<file path="src/rtl/plic_arbiter.sv">
// Interrupt gateway and priority arbiter: per-source IDLE/PENDING/INFLIGHT
// gateways, per-source priority registers, and a registered claim/complete handshake.
module plic_arbiter #(
  parameter int NSRC   = 4,
  parameter int PRIO_W = 3,
  parameter int IDW    = $clog2(NSRC + 1)
) (
  input  logic              CLK100MHZ,
  input  logic              RST,
  input  logic [NSRC-1:0]   irq_src,
  input  logic              prio_we,
  input  logic [IDW-1:0]    prio_idx,
  input  logic [PRIO_W-1:0] prio_wdata,
  input  logic [PRIO_W-1:0] threshold,
  input  logic              claim,
  input  logic              complete,
  input  logic [IDW-1:0]    complete_id,
  output logic              irq_out,
  output logic [IDW-1:0]    claim_id,
  output logic              claim_valid
);

  typedef enum logic [1:0] {
    GW_IDLE,
    GW_PENDING,
    GW_INFLIGHT
  } gw_state_t;

  logic [NSRC-1:0]              pending;
  logic [NSRC-1:0][PRIO_W-1:0]  prio_flat;
  logic [IDW-1:0]               winner;
  logic [PRIO_W-1:0]            win_prio;
  logic [IDW-1:0]               grant_id;
  logic                         best_pending;
  logic [IDW-1:0]               best_id_reg;
  logic                         irq_out_reg;
  logic [IDW-1:0]               claim_id_reg;
  logic                         claim_valid_reg;

  genvar gi;
  generate
    for (gi = 0; gi < NSRC; gi++) begin : g_src
      localparam logic [IDW-1:0] SRC_ID = IDW'(gi + 1);
      gw_state_t         state_reg;
      gw_state_t         state_next;
      logic [PRIO_W-1:0] prio_reg;

      always_ff @(posedge CLK100MHZ or posedge RST) begin
        if (RST) begin
          state_reg <= GW_IDLE;
        end else begin
          state_reg <= state_next;
        end
      end

      // INFLIGHT ignores the request level; a held line re-pends via IDLE.
      always_comb begin
        state_next = state_reg;
        case (state_reg)
          GW_IDLE:     if (irq_src[gi]) state_next = GW_PENDING;
          GW_PENDING:  if (grant_id == SRC_ID) state_next = GW_INFLIGHT;
          GW_INFLIGHT: if (complete && complete_id == SRC_ID) state_next = GW_IDLE;
          default:     state_next = GW_IDLE;
        endcase
      end

      always_ff @(posedge CLK100MHZ or posedge RST) begin
        if (RST) begin
          prio_reg <= '0;
        end else if (prio_we && prio_idx == SRC_ID) begin
          prio_reg <= prio_wdata;
        end
      end

      assign pending[gi]   = (state_reg == GW_PENDING);
      assign prio_flat[gi] = prio_reg;
    end
  endgenerate

  // Strict '>' keeps the lowest ID on ties; threshold >= 0 also excludes priority 0.
  always_comb begin
    winner   = '0;
    win_prio = '0;
    for (int i = 0; i < NSRC; i++) begin
      if (pending[i] && prio_flat[i] > threshold && prio_flat[i] > win_prio) begin
        winner   = IDW'(i + 1);
        win_prio = prio_flat[i];
      end
    end
  end

  // A stale best_id (already granted by the previous claim) must not be granted twice.
  always_comb begin
    best_pending = 1'b0;
    for (int i = 0; i < NSRC; i++) begin
      if (best_id_reg == IDW'(i + 1) && pending[i]) best_pending = 1'b1;
    end
    grant_id = (claim && best_pending) ? best_id_reg : '0;
  end

  always_ff @(posedge CLK100MHZ or posedge RST) begin
    if (RST) begin
      best_id_reg     <= '0;
      irq_out_reg     <= 1'b0;
      claim_id_reg    <= '0;
      claim_valid_reg <= 1'b0;
    end else begin
      best_id_reg     <= winner;
      irq_out_reg     <= (winner != '0);
      claim_valid_reg <= claim;
      if (claim) claim_id_reg <= grant_id;
    end
  end

  assign irq_out     = irq_out_reg;
  assign claim_id    = claim_id_reg;
  assign claim_valid = claim_valid_reg;

endmodule

</file>
<file path="config.mk">
export PLATFORM = ihp-sg13g2
export DESIGN_NAME = plic_arbiter
export DESIGN_NICKNAME = d
export VERILOG_FILES = /design/src/rtl/plic_arbiter.sv
export SDC_FILE = /design/constraint.sdc
export NUM_CORES = 1
export LEC_CHECK = 0
export ABC_AREA = 1
export BUFFER_PORTS_ARGS = -buffer_cell sg13g2_buf_2
export CORE_ASPECT_RATIO = 1.4
export CORE_UTILIZATION = 30
export CTS_CLUSTER_SIZE = 5
export DETAILED_ROUTE_END_ITERATION = 8
export MAX_ROUTING_LAYER = Metal4
export PLACE_DENSITY = 0.49
export SLEW_MARGIN = 20
export SYNTH_ARGS = -nofsm -noshare
export SYNTH_HDL_FRONTEND = slang
export SYNTH_SLANG_ARGS = --single-unit
export TNS_END_PERCENT = 1
</file>
<file path="constraint.sdc">
create_clock -name CLK100MHZ -period 1.4 [get_ports CLK100MHZ]
set_input_delay 0.28 -clock CLK100MHZ [delete_from_list [all_inputs] [get_ports CLK100MHZ]]
set_output_delay 0.28 -clock CLK100MHZ [all_outputs]
set_load 0.005 [all_outputs]
</file>
Word level (Yosys, flattened, before mapping) --
Cells that the tools add are included.
Storage, ports and cells: word-level logic and storage cells 114, flip-flop bits (word level) 28
Operators by class: muxes and demuxes 28, equal/unequal tests 36, order comparisons 8, reductions and logical operators 30
Operators by type and width (number):
- 3-bit by 2-bit equality test with 1-bit output, second input constant | 8
- 2-bit two-way mux | 12
- 2-bit case mux with 3 select lines | 4
- 3-bit greater-than comparator | 7
- 1-bit logical AND | 21
- 3-bit two-way mux | 7
- 2-bit inequality test, second input constant | 8
- 3-bit by 1-bit equality test with 1-bit output, second input constant | 4
- 3-bit equality test, second input constant | 4
- 3-bit AND reduction | 4
- 2-bit by 1-bit equality test with 1-bit output, second input constant | 4
- 2-bit equality test, second input constant | 4
- 2-bit zero test | 4
- 2-bit by 1-bit inequality test with 1-bit output, second input constant | 4
- 1-bit two-way mux | 5
- 3-bit by 1-bit greater-than comparator with 1-bit output, second input constant | 1
- 3-bit nonzero test | 1

Longest topological paths before layout --
Gate-level depths: netlist of run 1.
word-level depth 14, mapped depth 20, depth with buffers taken out 20

Worst setup path after synthesis of run 1 --
No wires, ideal clock.
path type input -> register, from input threshold[0], to register best_id_reg[1], slack 0.049 ns, stages on the path 18, setup time 0.118 ns, buffers on the path 0, arrival 1.233 ns, cells stage by stage inv_2 nand2_2 nor2_2 nor2_2 nor3_1 nand3_1 nand2_2 nand2_2 nand2_2 nand2_2 nand3_1 nand2_2 nand2_2 nand2_2 nand2_2 inv_2 nor2_2 nor2b_1
Between the ends: cells in the longest elaborated chain, start to end 13, elaborated cells on any way between the ends 21
Ends and longest elaborated chain:
- start, declared | line 14 | input logic [PRIO_W-1:0] threshold,
- 3-bit greater-than comparator | line 85 | if (pending[i] && prio_flat[i] > threshold && prio_flat[i] > win_prio) begin
- 1-bit logical AND (2 in a row) | line 85
- 3-bit two-way mux | line 85
- 3-bit greater-than comparator | line 85
- 1-bit logical AND | line 85
- 3-bit two-way mux | line 85
- 3-bit greater-than comparator | line 85
- 1-bit logical AND | line 85
- 3-bit two-way mux | line 85
- 3-bit greater-than comparator | line 85
- 1-bit logical AND | line 85
- 3-bit two-way mux * | line 85
- named net winner[1] | line 31 | logic [IDW-1:0] winner;
- end signal, assigned | line 108 | best_id_reg <= winner;
- end, declared | line 35 | logic [IDW-1:0] best_id_reg;
Mark *: on every way through the listed nets, which the timed path passes. The rest lies on a longest branch. A chain may end at the register's enable or synchronous reset.

Final worst setup path of run 1 --
from register g_src[0].prio_reg[0], to register irq_out_reg, in the netlist irq_out
Between the ends: cells in the longest elaborated chain, start to end 14, elaborated cells on any way between the ends 18
Ends and longest elaborated chain:
- start, declared | line 46 | logic [PRIO_W-1:0] prio_reg;
- start signal, assigned | line 71 | prio_reg <= prio_wdata;
- 3-bit greater-than comparator | line 85
- 1-bit logical AND (2 in a row) | line 85
- 3-bit two-way mux | line 85
- 3-bit greater-than comparator | line 85
- 1-bit logical AND | line 85
- 3-bit two-way mux | line 85
- 3-bit greater-than comparator | line 85
- 1-bit logical AND | line 85
- 3-bit two-way mux | line 85
- 3-bit greater-than comparator | line 85
- 1-bit logical AND | line 85
- 3-bit two-way mux * | line 85
- 3-bit nonzero test * | line 109 | irq_out_reg <= (winner != '0);
- end signal, assigned | line 109
- end, declared | line 36 | logic irq_out_reg;
Mark *: on every way between the ends. The rest lies on a longest branch, timed or not.

==> key figures, run 1 <==
Timing
  • Setup WS post-layout: -0.0408 ns
  • Worst-margin pin slew: 0.320 ns
  • Max-slew violation count: 0
  • Max Clk Rate: 694 MHz
  • Final setup viols: 4
  • Slew headroom: 87.2%
  • Hold Vio Cnt, Final: 0
  • Final critical-path share of the clock period: 103%
  • Worst Skew: 0.00609 ns
  • Final worst path period need: 1.44 ns
  • Max-fanout violation count: 0
  • Setup TNS: -0.124 ns
  • RSZ-0062 raised after global routing: yes

Floorplan
  • Tapcells: 0
  • Initial Utilization: 31.6%
  • Die span in x: 120 µm
  • Core ar.: 9530 µm²
  • Vert. Die Dim: 153 µm
  • Die area: 18,400 µm²
  • Ports: 26
  • Num rows: 30

Worst setup path
  • Top Family by Delay on Critical Path: simple AND/OR/NAND/NOR gates
  • Crit Path Class: flop to flop
  • Worst Path Max Fanout: 3
  • Reg2reg setup slack: -0.04 ns
  • RR Startpoint: g_src[0].prio_reg[0]
  • Worst R2R End: irq_out
  • Buf/Inv on CP: 2
  • Worst path required time: 1.48 ns
  • Startpoint Class: flop
  • Critical path's largest stage delay: 0.21 ns
  • CP cell instances: inv_2 > nor2_2 > nand2_2 > nand2_2 > nand4_1 > a21oi_2 > nand2_2 > nand2_2 > nand2_2 > nand2_2 > buf_1 > nor2_2 > nor2b_2 > a21oi_2 > nand2_2 > nand3_1 > nand2_1
  • Nature of the critical path endpoint: flop
  • Critical path's slowest cell: dfrbpq_2
  • Critical Path Most Common Cell: nand2_2
  • Worst EP arrival: 1.52 ns
  • R2R depth: 17

Clock tree
  • Number of H-tree levels: 2
  • Clock slew at reported path FFs: 0.05 ns
  • Longest Clk Path Bufs: 2
  • Worst-Skew Late Latency: 0.20 ns
  • CTS Hold Bufs: 0
  • CTS tree: done
  • CTS buffer count: 5
  • CTS Sinks: 28
  • Root Driver: buf_4

Yosys
  • Mean area per synthesized cell: 13.7 µm²
  • Seq/Total Area, Yosys: 45.6%
  • Main area contributors after synthesis: dfrbpq_1, nand2_1, o21ai_1
  • Syn Inst Count: 220
  • Netlist Area Pre-Place: 3010 µm²
  • Share of the synthesized area in the top cell type: 45.6%
  • Most frequent cells after synthesis: nand2_1, dfrbpq_1, inv_1, o21ai_1, nor2_1
  • Main flop type after synthesis: dfrbpq_1
  • Yosys warnings: 1
  • Post-synth top area cell: dfrbpq_1
  • Most frequent cell after synthesis: nand2_1
  • Flops & latches, synth: 28
  • Distinct cell type count after synthesis: 22
  • Syn nets: 241

Final layout
  • Final Util: 38.3%
  • Area grow syn2layout: 21.2%
  • Layout cell share with drive strength beyond 1: 27.9%
  • Max reg flops: 12
  • Diodes inserted: 0
  • Fin nets: 313
  • Post-route insts no fill: 290
  • Final design instance area without fill: 3650 µm²

GRT
  • Vias in the first global route: 1,480
  • Initial antenna violation count: 0
  • First-pass GRT wire length: 9300 µm
  • Total grt overflow: 0
  • Largest net degree at the start of global routing: 9
  • Total Routing Usage GR: 6.41%

Drt
  • Starting DRT DRC Count: 90
  • Drt total wl: 5920 µm
  • Detailed Routing Iterations Pass 1: 4
  • Metal3 wire length: 2180 µm
  • Via density: 5.20
  • Via count: 1,508
  • DRT Metal2 WL: 3530 µm
  • Top sig layer: Metal4
  • ANT nets after route: 0
  • Routed Metal4 length: 204 µm
  • Residual DRC count: 0
  • Avg WL per Cell: 20.4 µm

Worst hold path
  • End of the worst hold path: claim_valid
  • Hold Path Origin: claim
  • Min-Delay Path Class: input pin to flop
  • Hold path depth: 1

Run status
  • Status: complete, but fails checks
  • Failing checks: negative setup slack

Placement
  • # port buffers: 25
  • GP Congestion: 0.613
  • Placed Area: 3450 µm²
  • DP Wirelength: 4990 µm
  • Cell count after placement: 275

Power and ir drop
  • Pwr dens: 685 nW/µm²
  • Leak Pwr: 378 nW
  • Worst VDD drop: 2710 µV

Flow run
  • MaxCap Viol Count: 0
==> per-stage QoR <==
step           hold slack (ns)  setup WS, ns  power [W]
4_1_cts                  0.175       -0.0290    0.00250
6_report                 0.184       -0.0408    0.00250
2_1_floorplan            0.277        0.0492    0.00191
3_3_place_gp             0.284        -0.191    0.00217
5_1_grt                  0.157        -0.169    0.00268
3_5_place_dp             0.286        -0.190    0.00217
==> kinds of logic (layout without fill, tap and decap cells) <==
kind of cell	after synthesis	count (layout)	synth area share, %
AO/OA/AOI/OAI	41	41	13.7
buffers and inverters	37	107	7.54
flip-flops	28	28	45.6
AND/OR/NAND/NOR	114	114	33.1
==> timing repair <==
item / in CTS / in global routing
gates cloned: 0 / 0
setup endpoints to repair: 4 / 4
gates resized for setup: 8 / 8
setup buffers: 5 / 5
pin swaps: 7 / 15
endpoints found under the hold margin: 0 / 0
==> cell usage in the layout (no fill, tap or decap) <==
master	netlist	routed
buf_1	0	39
nand2_1	38	36
o21ai_1	26	26
buf_2	0	26
inv_1	27	25
dfrbpq_1	28	24
nand3_1	17	17
nor2_1	21	15
nand2_2	13	15
nor2_2	5	11
inv_2	8	10
nor2b_1	5	5
buf_4	0	5
nand4_1	4	4
a21oi_1	4	4
and3_1	4	4
a21oi_2	4	4
a22oi_1	4	4
dfrbpq_2	0	4
nor3_1	3	2
a21o_1	2	2
inv_4	2	2
nor3_2	1	2
nor2b_2	2	2
nand2b_1	1	1
a221oi_1	1	1
==> where the power goes <==
group / internal [W] / switching [W]
clock: 0.000132 / 0.000161
sequential: 0.00135 / 0.0000944
combinational: 0.000337 / 0.000422
==> area by class of cell <==
class | instances | area (µm²)
timing repair buffer | 65 | 519
clock buffer | 5 | 72.6
multi-input combinational | 155 | 1450
inverter | 37 | 230
sequential | 28 | 1380
fill | 636 | 5880
==> worst max-delay path by stage <==
stage	start	to	slack [ns]	cells past startpoint
2_1_floorplan	threshold[0]	best_id_reg[1]	0.05	18
3_5_place_dp	threshold[0]	irq_out	-0.19	15
5_1_grt	g_src[1].state_reg[0]	best_id_reg[0]	-0.17	17
3_3_place_gp	threshold[0]	irq_out	-0.19	15
4_1_cts	g_src[0].state_reg[0]	best_id_reg[0]	-0.03	16
6_report	g_src[0].prio_reg[0]	irq_out	-0.04	17
==> per-layer routing <==
metal | vias to the layer above | global-route usage [%]
Metal5 | - | -
Metal4 | 0 | 0
Metal2 | 608 | 13.2
Metal3 | 21 | 6.12
Metal1 | 879 | -
(Power assumes the default switching activity.)
==> run 2, diff against run 1 <==
Settings changed: BUFFER_PORTS_ARGS -buffer_cell sg13g2_buf_2 to -buffer_cell sg13g2_buf_1.
==> run 2 against run 1 <==
The flow still finishes with violations (negative setup slack). Non-clock buffer count is 5 higher. Sequential power about the same. Wire length grew 2.1%. Critical path depth is 1 higher. Flip-flop and latch count is the same. Count of clock-buffer cells in the layout unchanged. Critical endpoint unchanged. Critical path type unchanged. First-iteration DRC count fell by 57%. Sequential share of layout area up 0.20 points. Global-route usage about the same.
==> key figures, run 2 (synthesis gave the netlist of run 1 again) <==
Run status
  • Status: complete, but fails checks (unchanged)
  • Failing checks: negative setup slack (unchanged)

GRT
  • Initial antenna violation count: 0 (unchanged)
  • Largest net degree at the start of global routing: 9 (unchanged)
  • First-pass GRT wire length: 9500 µm (was 9300 µm)
  • Vias in the first global route: 1,566 (was 1,480)
  • Total Routing Usage GR: 6.42% (was 6.41%)
  • Total grt overflow: 0 (unchanged)

Final layout
  • Layout cell share with drive strength beyond 1: 17.3% (was 27.9%)
  • Most common cell after layout, fill and taps aside: buf_1 (unchanged)
  • Filler cells: 650 (was 636)
  • Area occupied by multi-input gates: 1440 µm² (was 1450 µm²)
  • Fin nets: 318 (was 313)
  • Diodes inserted: 0 (unchanged)
  • Area grow syn2layout: 20.4% (was 21.2%)
  • Commonest non-fill, non-tap cells in the layout: buf_1, nand2_1, o21ai_1 (was buf_1, nand2_1, o21ai_1, buf_2, inv_1)
  • Post-route insts no fill: 295 (was 290)
  • Max reg flops: 12 (unchanged)
  • Area occupied by registers: 1380 µm² (about the same)

Worst setup path
  • CP cell instances: inv_2 > nand2_1 > nand2_2 > nand2_2 > nand3_1 > nor2_2 > nor2_2 > nand2_2 > nand2_2 > nand2_2 > nand2_2 > nand2_2 > a21oi_2 > nand2_2 > nand3_1 > buf_1 > nand3_1 > nand2_1 (was inv_2 > nor2_2 > nand2_2 > nand2_2 > nand4_1 > a21oi_2 > nand2_2 > nand2_2 > nand2_2 > nand2_2 > buf_1 > nor2_2 > nor2b_2 > a21oi_2 > nand2_2 > nand3_1 > nand2_1)
  • Worst Path Max Fanout: 5 (was 3)
  • Critical path's largest stage delay: 0.23 ns (was 0.21 ns)
  • Worst path required time: 1.48 ns (about the same)
  • Crit Path Class: flop to flop (unchanged)
  • Critical path's slowest cell: dfrbpq_2 (unchanged)
  • Nature of the critical path endpoint: flop (unchanged)
  • Startpoint Class: flop (unchanged)
  • Critical Path Most Common Cell: nand2_2 (unchanged)
  • Worst EP arrival: 1.52 ns (about the same)

Timing
  • Hold Vio Cnt, Final: 0 (unchanged)
  • RSZ-0062 raised after global routing: yes (unchanged)
  • Slew headroom: 87.7% (was 87.2%)
  • Final setup viols: 3 (was 4)
  • Max-slew violation count: 0 (unchanged)
  • Setup WS post-layout: -0.0371 ns (was -0.0408 ns)
  • Max Clk Rate: 696 MHz (was 694 MHz)
  • Final critical-path share of the clock period: 103% (about the same)
  • Max-fanout violation count: 0 (unchanged)
  • Final worst path period need: 1.44 ns (about the same)
  • Setup TNS: -0.0728 ns (was -0.124 ns)
  • Worst Skew: 0.00946 ns (was 0.00609 ns)
  • WHS: 0.191 ns (was 0.184 ns)
  • Worst-margin pin slew: 0.310 ns (was 0.320 ns)

Drt
  • Avg WL per Cell: 20.5 µm (was 20.4 µm)
  • Via density: 5.26 (was 5.20)
  • Starting DRT DRC Count: 39 (was 90)
  • Drt total wl: 6040 µm (was 5920 µm)
  • Via count: 1,551 (was 1,508)
  • Metal3 wire length: 2260 µm (was 2180 µm)
  • DRT Metal2 WL: 3710 µm (was 3530 µm)
  • Routed Metal4 length: 71 µm (was 204 µm)
  • ANT nets after route: 0 (unchanged)
  • Residual DRC count: 0 (unchanged)
  • Detailed Routing Iterations Pass 1: 4 (unchanged)

Placement
  • Cell count after placement: 276 (was 275)
  • DP Wirelength: 4990 µm (about the same)
  • GP Congestion: 0.622 (was 0.613)
  • Pre-CTS WS: -0.215 ns (was -0.190 ns)
  • # port buffers: 25 (unchanged)

Worst hold path
  • Min-Delay Path Class: input pin to flop (unchanged)

Floorplan
  • Num rows: 30 (unchanged)
  • Initial Utilization: 31.6% (unchanged)
  • Vert. Die Dim: 153 µm (unchanged)
  • Die area: 18,400 µm² (unchanged)
  • Ports: 26 (unchanged)
  • Core ar.: 9530 µm² (unchanged)
  • Die span in x: 120 µm (unchanged)
  • Tapcells: 0 (unchanged)

Clock tree
  • CTS Sinks: 28 (unchanged)
  • Root Driver: buf_4 (unchanged)
  • CTS buffer count: 5 (unchanged)
  • Clock slew at reported path FFs: 0.05 ns (about the same)
  • CTS tree: done (unchanged)
  • Number of H-tree levels: 2 (unchanged)
  • Worst-Skew Late Latency: 0.20 ns (about the same)
  • Longest Clk Path Bufs: 2 (unchanged)

Power and ir drop
  • Worst VDD drop: 3930 µV (was 2710 µV)
  • Pwr Total: 0.00250 W (about the same)
  • Leak Pwr: 379 nW (was 378 nW)
  • Pwr dens: 691 nW/µm² (was 685 nW/µm²)

Flow run
  • MaxCap Viol Count: 0 (unchanged)
[run 2: changes by cell type in the layout (fill, tap and decap cells not counted)]
| cell | delta |
|---|---|
| dfrbpq_2 | -1 |
| buf_1 | +31 |
| buf_2 | -26 |
| nand2_2 | -1 |
| dfrbpq_1 | +1 |
| nor2_1 | +2 |
| nor2_2 | -2 |
| nand2_1 | +1 |
[run 2: critical path: cells and delay by family (launching register included)]
| family | cells | cell delay, ns |
|---|---|---|
| simple gates | 15 | 0.88 |
| flops | 1 | 0.23 |
| compound gates | 1 | 0.06 |
| buf+inv | 2 | 0.13 |
[run 2: routing by layer]
metal | GRT usage (%) | part of all wire [%] | up-vias
Metal5 | - | 0 | -
Metal4 | 0 | 1.2 | 0
Metal3 | 6.41 | 37 | 13
Metal2 | 12.8 | 61 | 654
Metal1 | - | - | 884
[run 2: area by class of cell]
cell class,instances,area share [%]
multi-input cells,155,39.6
flip-flops and latches,28,38.0
repair buffers,70,14.0
inverters,37,6.36
clock buffers,5,2.00
[run 2: per-stage QoR]
stage | util [%] | area, µm²
2_1_floorplan | - | 3010
3_3_place_gp | 35.8 | 3410
3_5_place_dp | 35.8 | 3410
4_1_cts | 37.4 | 3560
5_1_grt | 38.0 | 3620
6_report | 38.0 | 3620
[run 2: path summary, 6_finish.rpt]
path                       cells after the start                 start                   end  slack, ns
max                                           18  g_src[0].prio_reg[1]               irq_out      -0.04
min                                            1                 claim           claim_valid       0.19
max reg2reg                                   18  g_src[0].prio_reg[1]               irq_out      -0.04
min reg2reg                                    2           claim_id[2]           claim_id[2]       0.30
max in group asynchronous                      3                   RST  g_src[3].prio_reg[2]       0.68
min in group asynchronous                      2                   RST  g_src[0].prio_reg[1]       0.43
[run 2: report_power, final]
part	switching (W)	internal (W)
logic	0.000433	0.000325
registers	0.0000958	0.00135
clock network	0.000165	0.000132
total	0.000694	0.00181
[run 2: what timing repair did]
| item | in CTS | in global routing |
|---|---|---|
| setup buffers | 5 | 9 |
| endpoints found under the setup margin | 4 | 4 |
| hold buffers | 0 | 0 |
| gates cloned | 0 | 0 |
| resized for setup | 11 | 0 |
| pin swaps | 7 | 4 |
==> run 3, diff against run 2 <==
Settings changed: CORE_UTILIZATION 30 to 45, PLACE_DENSITY 0.49 to 0.69.
==> run 3 against run 2 <==
The run still ends with negative setup slack unresolved. Final cell count fell by 3.4%. Worst setup slack got worse by 0.043 ns. Total power fell by 0.91%. Fmax fell by 2.9%. Flip-flop and latch count did not move. Critical endpoint is now best_id_reg[1].
==> key figures, run 3 (synthesis gave the netlist of run 1 again) <==
Worst setup path
  • Critical path's largest stage delay: 0.21 ns (was 0.23 ns)
  • Critical path's slowest cell: dfrbpq_2 (unchanged)
  • Worst Path Max Fanout: 3 (was 5)
  • Worst path required time: 1.47 ns (was 1.48 ns)
  • Crit Path Class: flop to flop (unchanged)
  • Worst EP arrival: 1.55 ns (was 1.52 ns)
  • Startpoint Class: flop (unchanged)
  • Critical Path Most Common Cell: nand2_2 (unchanged)
  • CP cell instances: inv_2 > nor2_1 > nand2_1 > nand2_2 > nand3_1 > nor2_2 > nor2_2 > nand2_2 > nand2_2 > nand2_2 > nand2_2 > nand2_2 > a21oi_2 > nand2_2 > nand3_1 > nand2_1 > nor2_2 > nor2b_1 (was inv_2 > nand2_1 > nand2_2 > nand2_2 > nand3_1 > nor2_2 > nor2_2 > nand2_2 > nand2_2 > nand2_2 > nand2_2 > nand2_2 > a21oi_2 > nand2_2 > nand3_1 > buf_1 > nand3_1 > nand2_1)
  • Nature of the critical path endpoint: flop (unchanged)

Placement
  • Pre-CTS WS: -0.254 ns (was -0.215 ns)
  • # port buffers: 25 (unchanged)
  • DP Wirelength: 4750 µm (was 4990 µm)
  • Placed Area: 3380 µm² (was 3410 µm²)
  • GP Congestion: 0.598 (was 0.622)
  • Cell count after placement: 271 (was 276)

GRT
  • Metal2 Track Usage GR: 18.3% (was 12.8%)
  • Layer with the highest usage: Metal2 (unchanged)
  • Vias in the first global route: 1,388 (was 1,566)
  • Metal3 Usage GRT: 6.92% (was 6.41%)
  • First-pass GRT wire length: 8730 µm (was 9500 µm)
  • Largest net degree at the start of global routing: 9 (unchanged)
  • Initial antenna violation count: 0 (unchanged)
  • Total Routing Usage GR: 8.28% (was 6.42%)
  • Total grt overflow: 0 (unchanged)
  • Grt Metal4 use: 0% (unchanged)

Drt
  • Residual DRC count: 0 (unchanged)
  • ANT nets after route: 0 (unchanged)
  • Metal3 wire length: 1950 µm (was 2260 µm)
  • Drt total wl: 5830 µm (was 6040 µm)
  • Via count: 1,555 (was 1,551)
  • Routed Metal4 length: 162 µm (was 71 µm)
  • DRT Metal2 WL: 3720 µm (was 3710 µm)
  • Via density: 5.46 (was 5.26)
  • Avg WL per Cell: 20.5 µm (about the same)
  • Detailed Routing Iterations Pass 1: 4 (unchanged)
  • Starting DRT DRC Count: 103 (was 39)

Final layout
  • Diodes inserted: 0 (unchanged)
  • Post-route insts no fill: 285 (was 295)
  • Fin nets: 308 (was 318)
  • Layout cell share with drive strength beyond 1: 17.5% (was 17.3%)
  • Commonest non-fill, non-tap cells in the layout: buf_1, nand2_1, inv_1 (was buf_1, nand2_1, o21ai_1)
  • Max reg flops: 12 (unchanged)
  • Most common cell after layout, fill and taps aside: buf_1 (unchanged)
  • Area grow syn2layout: 18.0% (was 20.4%)
  • Final design instance area without fill: 3550 µm² (was 3620 µm²)

Floorplan
  • Ports: 26 (unchanged)
  • Initial Utilization: 46.4% (was 31.6%)
  • Core ar.: 6490 µm² (was 9530 µm²)
  • Vert. Die Dim: 132 µm (was 153 µm)
  • Die span in x: 104 µm (was 120 µm)
  • Die area: 13,700 µm² (was 18,400 µm²)
  • Tapcells: 0 (unchanged)
  • Num rows: 25 (was 30)

Power and ir drop
  • Leak Pwr: 192 nW (was 379 nW)
  • Pwr dens: 699 nW/µm² (was 691 nW/µm²)
  • Worst VDD drop: 5040 µV (was 3930 µV)
  • Pwr Total: 0.00248 W (was 0.00250 W)

Timing
  • Max-fanout violation count: 0 (unchanged)
  • Max Clk Rate: 675 MHz (was 696 MHz)
  • Setup WS post-layout: -0.0805 ns (was -0.0371 ns)
  • Max-slew violation count: 0 (unchanged)
  • Worst Skew: 0.00604 ns (was 0.00946 ns)
  • RSZ-0062 raised after global routing: yes (unchanged)
  • Final worst path period need: 1.48 ns (was 1.44 ns)
  • Slew headroom: 86.8% (was 87.7%)
  • Worst-margin pin slew: 0.330 ns (was 0.310 ns)
  • Final setup viols: 4 (was 3)
  • Final critical-path share of the clock period: 106% (was 103%)
  • Hold Vio Cnt, Final: 0 (unchanged)

Clock tree
  • Longest Clk Path Bufs: 2 (unchanged)
  • Worst-Skew Late Latency: 0.20 ns (about the same)
  • Number of H-tree levels: 2 (unchanged)
  • Clock slew at reported path FFs: 0.05 ns (about the same)
  • CTS Sinks: 28 (unchanged)
  • Root Driver: buf_4 (unchanged)
  • CTS tree: done (unchanged)
  • CTS buffer count: 5 (unchanged)
  • CTS Hold Bufs: 0 (unchanged)

Run status
  • Failing checks: negative setup slack (unchanged)
  • Status: complete, but fails checks (unchanged)

Flow run
  • MaxCap Viol Count: 0 (unchanged)

Worst hold path
  • Min-Delay Path Class: input pin to flop (unchanged)
## run 3: repair_timing
item / in CTS / in global routing
setup buffers: 3 / 6
endpoints found under the setup margin: 4 / 4
gates resized for setup: 4 / 7
pin swaps: 6 / 8
## run 3: per-layer routing
layer	share of wire, %	vias to the layer above
Metal2	64	653
Metal3	33	31
Metal4	2.8	0
Metal1	-	871
Metal5	0	-
## run 3: where the power goes
group          total (W)  internal [W]  switching [W]
Clock           0.000292      0.000132       0.000160
Combinational   0.000740      0.000314       0.000426
Sequential       0.00145       0.00135      0.0000957
## run 3: cell type report
class	instances	area, µm²
timing repair buffer	60	435
clock buffer	5	72.6
sequential	28	1380
multi-input combinational	155	1430
inverter	37	230
fill	409	2940
## run 3: path summary, 6_finish.rpt
path | startpoint | endpoint | slack [ns] | cells after the start
worst max-delay path | g_src[0].prio_reg[0] | best_id_reg[1] | -0.08 | 18
worst min-delay path | claim | claim_valid | 0.19 | 1
worst max register to register | g_src[0].prio_reg[0] | best_id_reg[1] | -0.08 | 18
worst min register to register | claim_id[2] | claim_id[2] | 0.30 | 2
max in group asynchronous | RST | g_src[0].state_reg[0] | 0.66 | 3
min in group asynchronous | RST | best_id_reg[2] | 0.44 | 2
## run 3: worst max-delay path: cells and delay by family (launching register included)
family                 cells  cell delay, ns
and+or+nand+nor           16            1.03
AOI/OAI and AO/OA          1            0.07
buffers and inverters      1            0.03
DFF                        1            0.21
## run 3: through the flow
stage               hold WS [ns]  TNS (ns)  utilization (%)
floorplan                  0.277         0                -
global placement           0.279    -0.918             52.1
detailed placement         0.288    -0.966             52.1
CTS                        0.177   -0.0958             53.7
global route               0.163    -0.663             54.7
finish                     0.187    -0.219             54.7
